[src/rtl/sat_rnd.sv]
// Two-stage requantiser: round away `lsb` fraction bits, then saturate to `osz` bits.
// Optional saturation statistics (sticky flag, event counter) are built when SAT_RND_STATS_EN is defined.
module sat_rnd #(
    parameter int isz   = 24,
    parameter int osz   = 16,
    parameter int lsb   = 4,
    parameter int cntsz = 16
) (
    input  logic                    clk,
    input  logic                    reset,
    input  logic                    in_valid,
    input  logic signed [isz-1:0]   in,
    input  logic        [1:0]       rnd_mode,
    output logic                    out_valid,
    output logic signed [osz-1:0]   out,
    output logic                    sat_pos,
    output logic                    sat_neg,
    input  logic                    clr,
    output logic                    sticky,
    output logic        [cntsz-1:0] sat_cnt
);

    // One guard bit above the shifted input so rounding up the largest input cannot wrap.
    localparam int rsz = isz - lsb + 1;

    localparam logic signed [isz:0]     one  = {{isz{1'b0}}, 1'b1};
    localparam logic signed [isz:0]     half = one << (lsb - 1);
    localparam logic signed [rsz-1:0]   maxv = {{(rsz-osz+1){1'b0}}, {(osz-1){1'b1}}};
    localparam logic signed [rsz-1:0]   minv = {{(rsz-osz+1){1'b1}}, {(osz-1){1'b0}}};

    function automatic logic signed [rsz-1:0] round_shift(
        input logic signed [isz-1:0] x,
        input logic        [1:0]     mode
    );
        logic signed [isz:0] ext;
        logic signed [isz:0] rc;
        logic signed [isz:0] sum;
        ext = {x[isz-1], x};
        case (mode)
            2'b01:   rc = half;
            2'b10:   rc = half - one + {{isz{1'b0}}, x[lsb]};
            default: rc = '0;
        endcase
        sum = ext + rc;
        return sum[isz:lsb];
    endfunction

    function automatic logic signed [osz-1:0] saturate(input logic signed [rsz-1:0] v);
        if (v > maxv)
            return maxv[osz-1:0];
        else if (v < minv)
            return minv[osz-1:0];
        else
            return v[osz-1:0];
    endfunction

    logic signed [rsz-1:0] val_p1;
    logic                  vld_p1;
    logic                  vld_p2;

    // Stage 1: rounding and shift
    always_ff @(posedge clk) begin
        if (reset) begin
            vld_p1 <= 1'b0;
            val_p1 <= '0;
        end else begin
            vld_p1 <= in_valid;
            if (in_valid)
                val_p1 <= round_shift(in, rnd_mode);
        end
    end

    // Stage 2: saturation; flags only pulse alongside a valid output
    always_ff @(posedge clk) begin
        if (reset) begin
            vld_p2  <= 1'b0;
            out     <= '0;
            sat_pos <= 1'b0;
            sat_neg <= 1'b0;
        end else begin
            vld_p2 <= vld_p1;
            if (vld_p1) begin
                out     <= saturate(val_p1);
                sat_pos <= (val_p1 > maxv);
                sat_neg <= (val_p1 < minv);
            end else begin
                sat_pos <= 1'b0;
                sat_neg <= 1'b0;
            end
        end
    end

    assign out_valid = vld_p2;

`ifdef SAT_RND_STATS_EN
    logic sat_evt;
    assign sat_evt = vld_p2 & (sat_pos | sat_neg);

    // A saturation event takes priority over a coincident clear.
    always_ff @(posedge clk) begin
        if (reset) begin
            sticky  <= 1'b0;
            sat_cnt <= '0;
        end else if (sat_evt) begin
            sticky <= 1'b1;
            if (clr)
                sat_cnt <= cntsz'(1);
            else if (sat_cnt != {cntsz{1'b1}})
                sat_cnt <= sat_cnt + cntsz'(1);
        end else if (clr) begin
            sticky  <= 1'b0;
            sat_cnt <= '0;
        end
    end
`else
    logic unused_clr;
    assign unused_clr = clr;
    assign sticky     = 1'b0;
    assign sat_cnt    = '0;
`endif

endmodule
[config.mk]
export PLATFORM = ihp-sg13g2
export DESIGN_NAME = sat_rnd
export DESIGN_NICKNAME = d
export VERILOG_FILES = /design/src/rtl/sat_rnd.sv
export SDC_FILE = /design/constraint.sdc
export NUM_CORES = 1
export LEC_CHECK = 0
export BUFFER_PORTS_ARGS = -buffer_cell sg13g2_buf_4
export CORE_MARGIN = 20
export CORE_UTILIZATION = 40
export CTS_CLUSTER_SIZE = 7
export DETAILED_ROUTE_END_ITERATION = 6
export PLACE_DENSITY = 0.66
export SKIP_LAST_GASP = 1
export SLEW_MARGIN = 10
export SYNTH_ARGS = -nofsm -noshare
export SYNTH_HDL_FRONTEND = slang
export SYNTH_SLANG_ARGS = --single-unit
[constraint.sdc]
create_clock -name clk -period 0.96 [get_ports clk]
set_input_delay 0.096 -clock clk [delete_from_list [all_inputs] [get_ports clk]]
set_output_delay 0.096 -clock clk [all_outputs]
set_load 0.01 [all_outputs]
# Word level (Yosys, flattened, before mapping)
# Index checks and enable logic that the tools add are counted.
dict set report classes {
  magnitude_cmp 2
  mux 5
  n_reduce_logical 1
  eq_ne 2
  bitwise 1
  addsub 2
}
# op count
set ops {}
lappend ops {{two-way mux 25 bit} 2}
lappend ops {{two-way mux 16 bit} 2}
lappend ops {{adder 24 x 25 -> 25 bit} 1}
lappend ops {{> comparator 21 x 16 -> 1 bit, second input constant} 1}
lappend ops {{< comparator 21 x 16 -> 1 bit, second input constant} 1}
lappend ops {{case mux 4 bit (2 select lines)} 1}
lappend ops {{adder 3 x 1 -> 4 bit, first input constant} 1}
lappend ops {{== test 2 x 1 -> 1 bit, second input constant} 1}
lappend ops {{== test 2 bit, second input constant} 1}
lappend ops {{OR reduction 2 bit} 1}
lappend ops {{NOT 1 bit} 1}
dict set report totals {
  out_inout_bits 36
  word_cells 19
  inputBits 30
  reg_bits 41
}

# Longest topological paths before layout
# Gate-level depths: netlist of the first run.
dict set report logic_depth {
  depth_word 5
  ltp_mapped 6
  depth_no_buf 4
}

# Worst setup path before layout of the first run
# OpenSTA, ideal clock, no wires.
dict set report synth_timing {
  kind {input port to flip-flop}
  from {input in[8]}
  to {register val_p1[12]}
  arrival_time_ns 0.832
  required_ns 0.839
  stages 6
  path_buffers 2
  path_slack_ns 0.007
  setup_ns 0.121
  cell_sequence {nand4_1 > buf_2 > nor4_2 > buf_8 > and4_1 > nor3_2}
}
dict set report synth_between {
  elab_chain_len 1
}
# element line_no
set synth_lines {}
lappend synth_lines {{from (decl)} 12} ;# input logic signed [isz-1:0] in,
lappend synth_lines {{adder 24 x 25 -> 25 bit} 44} ;# sum = ext + rc;
lappend synth_lines {{to (signal assigned)} 69} ;# val_p1 <= round_shift(in, rnd_mode);
lappend synth_lines {{to (decl)} 57} ;# logic signed [rsz-1:0] val_p1;
# Every way passes these cells.
# A chain may end at the register's enable or synchronous reset.

# Worst setup path in the final report of the first run
dict set report layout_timing {
  from {register val_p1[15]}
  to {register out[11]}
}
dict set report layout_between {
  elab_chain_len 3
  word_cells_on_any_way 4
  cone_classes {order compare: 2; mux: 2}
}
# element line_no
set layout_lines {}
lappend layout_lines {{< comparator 21 x 16 -> 1 bit} 51} ;# else if (v < minv)
lappend layout_lines {{two-way mux 16 bit} 51}
lappend layout_lines {{two-way mux 16 bit *} 49} ;# if (v > maxv)
lappend layout_lines {{to (signal assigned)} 83} ;# out <= saturate(val_p1);
lappend layout_lines {{to (decl)} 15} ;# output logic signed [osz-1:0] out,
# Every way passes the cells marked *; elsewhere a longest branch is shown, timed or not.

==> results of run 1 <==
==> worst max-delay path by stage <==
stage                            end  cells past startpoint
final                        out[11]                      5
after global routing         out[11]                      5
after CTS                     out[0]                      5
after detailed placement   val_p1[9]                      7
after global placement    val_p1[14]                      7
after floorplan           val_p1[12]                      6
==> state kept, by name, summed over array words and instances, names as in the netlist <==
name       flops
out           16
vld_p1         1
val_p1        21
sat_pos        1
sat_neg        1
out_valid      1
==> final cells by class <==
cell class | instances | share of cell area, %
clock buffer | 9 | 2.32
clock inverter | 7 | 0.678
inverter | 12 | 1.19
multi-input combinational | 185 | 31.9
sequential | 41 | 35.8
tie | 58 | 7.49
timing repair buffer | 102 | 20.6
==> cells by family after synthesis <==
| logic type | after synthesis | synth area share (%) |
|---|---|---|
| flops | 41 | 48.8 |
| mux | 1 | 0.441 |
| buf+inv | 42 | 7.45 |
| simple gates | 114 | 26.1 |
| other cells | 2 | 0.353 |
| compound gates | 62 | 14.0 |
| xor+xnor | 8 | 2.82 |
==> metal layers <==
metal,vias to the layer above,wire [um]
Metal5,-,0
Metal4,0,12
Metal3,6,3540
Metal2,887,4470
Metal1,1187,-
==> timing repair <==
item / CTS / global route
hold buffers: 1 / 0
endpoints found under the setup margin: 0 / 19
setup buffers: 0 / 1
gates resized for setup: 0 / 8
hold endpoints to repair: 1 / 0
==> cell usage in the layout (no fill, tap or decap), drive strengths merged, types with 10 or more instances in the layout <==
| master | count |
|---|---|
| nand2 | 25 |
| nor2 | 24 |
| a21oi | 24 |
| tiehi | 41 |
| nor3 | 21 |
| and4 | 10 |
| buf | 110 |
| tielo | 17 |
| o21ai | 35 |
| nor4 | 10 |
| dfrbpq | 41 |
| inv | 19 |
==> worst reg2reg max path: stages (launching register included) <==
cell and delay (ps):
dfrbpq_2 200, nand4_1 130, o21ai_1 180, nand2_2 120, buf_4 120, o21ai_1 90
==> power breakdown <==
| group | switching [mW] | total [mW] | internal, mW |
|---|---|---|---|
| Clock | 0.398 | 0.764 | 0.366 |
| Sequential | 0.0368 | 2.47 | 2.43 |
| Combinational | 0.238 | 0.452 | 0.215 |
==> flow_summary.json, run 1 <==
{
  "critPathKind": "register to register",
  "final_core_util_pct": 56.7,
  "max_freq_ghz": 1.04,
  "fill_cells": 597,
  "num-nets-final": 439,
  "yosys_register_bits": 41,
  "crit_path_frequent_cell": "o21ai_1",
  "finalPower_mw": 3.69,
  "p_per_area_nw_per_um2": 656,
  "setup_viol": 0,
  "dr.first_iter.drc_count": 110,
  "hpwl_um": 6610,
  "grt_pass1_vias": 2228,
  "overflow": 0,
  "stdcell_area_um2": 5620,
  "vias": 2080,
  "whs_ps": 119,
  "synth.area.top_cells": "dfrbpq_1, o21ai_1, a21oi_1",
  "cts_root_buf": "buf_4",
  "gp_congestion": 0.539,
  "hold_start": "in[23]",
  "hold_path_end": "val_p1[19]",
  "clk_pin_slew_worst_paths_ps": 50,
  "yosys-top-cells-count": "dfrbpq_1, o21ai_1, buf_1, nand2_1",
  "hold_viol_final": 0,
  "n_antenna_cell": 0,
  "wl_per_cell_um": 19.4,
  "fin_cells": 414,
  "boundaryPins": 66,
  "drt-pass1-iter-count": 4,
  "dpl.cell_count": 396,
  "cap_violations": 0,
  "r2r_cells": 5,
  "coreArea_um2": 9910,
  "yosysMostFrequentCell": "dfrbpq_1",
  "r2r_setup_slack_ps": 3,
  "antenna_found_initial": 0,
  "min_path_cells": 4,
  "cts_max_path_buffers": 2,
  "min_period_ps": 957,
  "r2r-start": "val_p1[15]",
  "cts_max_level": 3,
  "synth_cell_types": 27,
  "critPathTopFamily": "compound AO/OA/AOI/OAI gates",
  "crit_buf_inv": 1,
  "slew_viol_final": 0,
  "final-seq-area_um2": 2010,
  "post-place-ws_ps": -150,
  "tns_ps": 0,
  "yosysTopAreaCell": "dfrbpq_1",
  "ys.flop_type": "dfrbpq_1",
  "worst_setup_path_end_kind": "register",
  "wl_um": 8030,
  "clock_latency_ps": 230,
  "grt_start_max_net_pins": 9,
  "design.die.area_um2": 20000,
  "drc": 0,
  "yosysSeqAreaShare_pct": 48.8,
  "path_max_fanout": 6,
  "die_height_um": 141,
  "postSynthCellCount": 270,
  "outcome": "finished, final reports clean",
  "finalCritPeriodShare_pct": 99.7,
  "grt_most_used_layer": "Metal2",
  "die_w_um": 141,
  "fin_skew_ps": 5.30,
  "portBuffers": 47,
  "grt_setup_unrepaired": "true",
  "power.leakage_nw": 291,
  "min_path_type": "primary input to register",
  "cp_cell_sequence": "nand4_1 -> o21ai_1 -> nand2_2 -> buf_4 -> o21ai_1",
  "clock_sinks": 41,
  "initial_core_util_pct": 41.5,
  "grtUsagemetal3_pct": 9.15,
  "numCtsBuffers": 9,
  "antenna_left": 0,
  "syn_to_final_growth_pct": 36.6,
  "r2r-end": "out[11]",
  "cts_tree": "done",
  "worstSetupStartpoint": "val_p1[15]",
  "multiInputGateArea_um2": 1790,
  "core.rowCount": 26,
  "place_area_um2": 5400,
  "yosysWarnings": 1,
  "crit_required_ps": 1060,
  "synth_top_area_share_pct": 48.8,
  "slew_headroom_pct": 89.5,
  "cp-start-kind": "register",
  "worst_slew_pin_slew_ps": 262,
  "final_layout_size_suffix_gt1_share_pct": 20.0,
  "synth.avg_cell_area_um2": 15.2,
  "critical_path.max_stage_delay_ps": 200,
  "setup_slack_ps": 2.52,
  "metal4_usage_pct": 0,
  "track_usage_pct": 5.86,
  "critPathArrivalTime_ps": 1060,
  "cpMaxStageDelayCell": "dfrbpq_2",
  "taps": 0,
  "gr-usage-metal2_pct": 15.0,
  "drv_fanout": 0,
  "vias_per_cell": 5.02,
  "grt_pass1_wl_um": 12900,
  "ir_worst_vdd_v": 0.0123,
  "syn_area_um2": 4110
}
(Power assumes the default switching activity.)
==> run 2, diff against run 1 <==
- PLACE_DENSITY: 0.66 -> default
- clock period: 0.96 -> 0.95 ns (I/O delays scaled with it)
==> run 2 against run 1 <==
Net effect:
- global-route usage is 0.097 points higher
- largest power group unchanged
- die area stayed put
- critical endpoint is now out[14]
- maximum frequency fell by 3.9%
- the run now ends with setup timing unresolved
- wire length increased by 3.0%
- power increased by 1.1%
==> flow_summary.json, run 2 (synthesis results as in run 1) <==
{
  "outcome": "complete, but fails checks",
  "violations": "setup timing",
  "dr_wl_metal4_um": 116,
  "r2r-start": "val_p1[18]",
  "overflow": 0,
  "max_freq_ghz": 1.00,
  "wl_per_cell_um": 19.9,
  "hpwl_um": 6770,
  "p_per_area_nw_per_um2": 659,
  "ir_worst_vdd_v": 0.00582,
  "vias_per_cell": 5.02,
  "die_height_um": 141,
  "grt_pass1_vias": 2178,
  "critPathKind": "register to register",
  "core.rowCount": 26,
  "cp_cell_sequence": "nand4_1 -> o21ai_1 -> nand2_2 -> buf_8 -> o21ai_1",
  "postCtsHoldBufs": 0,
  "power.leakage_nw": 292,
  "largest_register": "val_p1",
  "path_max_fanout": 6,
  "metal4_usage_pct": 0.119,
  "grt_setup_unrepaired": "true",
  "finalPower_mw": 3.73,
  "track_usage_pct": 5.95,
  "post-place-ws_ps": -182,
  "design.die.area_um2": 20000,
  "portBuffers": 47,
  "die_w_um": 141,
  "grt_pass1_wl_um": 13100,
  "cpMaxStageDelayCell": "dfrbpq_2",
  "largest_reg_flops": 21,
  "min_period_ps": 996,
  "final_cell_mix": "buf_4, buf_1, tiehi",
  "finalCritPeriodShare_pct": 105,
  "drt-pass1-iter-count": 4,
  "final_layout_size_suffix_gt1_share_pct": 20.0,
  "boundaryPins": 66,
  "critPathTopFamily": "simple AND/OR/NAND/NOR gates",
  "numCtsBuffers": 9,
  "slew_viol_final": 0,
  "initial_core_util_pct": 41.5,
  "dr_wl_metal3_um": 3590,
  "crit_path_frequent_cell": "o21ai_1",
  "worst_setup_path_end_kind": "register",
  "grtUsagemetal3_pct": 9.01,
  "setup_viol": 16,
  "taps": 0,
  "hold_viol_final": 0,
  "grt_most_used_layer": "Metal2",
  "slew_headroom_pct": 88.9,
  "worst_slew_pin_slew_ps": 278,
  "hold_start": "reset",
  "gp_congestion": 0.539,
  "cts_max_level": 3,
  "dr.first_iter.drc_count": 111,
  "crit_buf_inv": 1,
  "critical_path.max_stage_delay_ps": 210,
  "wl_um": 8270,
  "wl_metal2_um": 4560,
  "fin_skew_ps": 5.87,
  "worstSetupStartpoint": "val_p1[18]",
  "critPathArrivalTime_ps": 1100,
  "antenna_left": 0,
  "n_antenna_cell": 0,
  "tns_ps": -575,
  "drv_fanout": 0,
  "min_path_type": "primary input to register",
  "gr-usage-metal2_pct": 15.5,
  "clock_sinks": 41,
  "cts_root_buf": "buf_4",
  "grt_start_max_net_pins": 9,
  "mostFrequentLayoutCell": "buf_4",
  "coreArea_um2": 9910,
  "cts_tree": "done",
  "cp-start-kind": "register",
  "antenna_found_initial": 0,
  "setup_slack_ps": -45.9,
  "fill_cells": 582,
  "num-nets-final": 441,
  "clk_pin_slew_worst_paths_ps": 50,
  "r2r_setup_slack_ps": -50,
  "largestRegisters": "val_p1 x21, out x16",
  "syn_to_final_growth_pct": 37.5,
  "clock_latency_ps": 230,
  "whs_ps": 24.9,
  "vias": 2087,
  "crit_required_ps": 1050,
  "cts_max_path_buffers": 2,
  "cap_violations": 0,
  "drc": 0
}
[run 2: stage by stage]
| stage | cell area, um2 | utilization, % | std cells |
|---|---|---|---|
| 4_1_cts | 5620 | 56.7 | 415 |
| 2_1_floorplan | 4520 | - | 326 |
| 5_1_grt | 5660 | 57.1 | 416 |
| 3_3_place_gp | 5410 | 54.7 | 396 |
| 3_5_place_dp | 5410 | 54.7 | 396 |
| 6_report | 5660 | 57.1 | 416 |
[run 2: power by group]
group,switching [mW],total (mW),internal (mW)
clock network,0.394,0.764,0.370
logic,0.243,0.465,0.222
registers,0.0395,2.50,2.46
[run 2: layout make-up]
cell class,count,area [um2],area share [%]
Tie cell,58,421,7.44
Multi-Input combinational cell,185,1800,31.9
Clock buffer,9,131,2.31
Timing Repair Buffer,104,1180,20.9
Sequential cell,41,2020,35.6
Inverter,12,65.3,1.15
Clock inverter,7,38.1,0.674
[run 2: metal layers]
| metal | vias to the layer above | part of all wire [%] |
|---|---|---|
| Metal1 | 1191 | - |
| Metal2 | 867 | 55 |
| Metal3 | 29 | 43 |
| Metal4 | 0 | 1.4 |
| Metal5 | - | 0 |
[run 2: timing repair]
item,CTS,global route
pin swaps,3,17
endpoints found under the setup margin,15,16
resized for setup,5,4
setup buffers,3,2
[run 2: worst register-to-register path, delay by kind of cell (launching register included)]
kind,cells,stage delay [ps]
simple gates,2,280
compound gates,2,260
flops,1,210
buf+inv,1,110
[run 2: final timing paths]
path,to,cells after the start
worst max register to register,out[14],5
worst min-delay path,out[15],2
worst max-delay path,out[14],5
worst min register to register,out[2],2
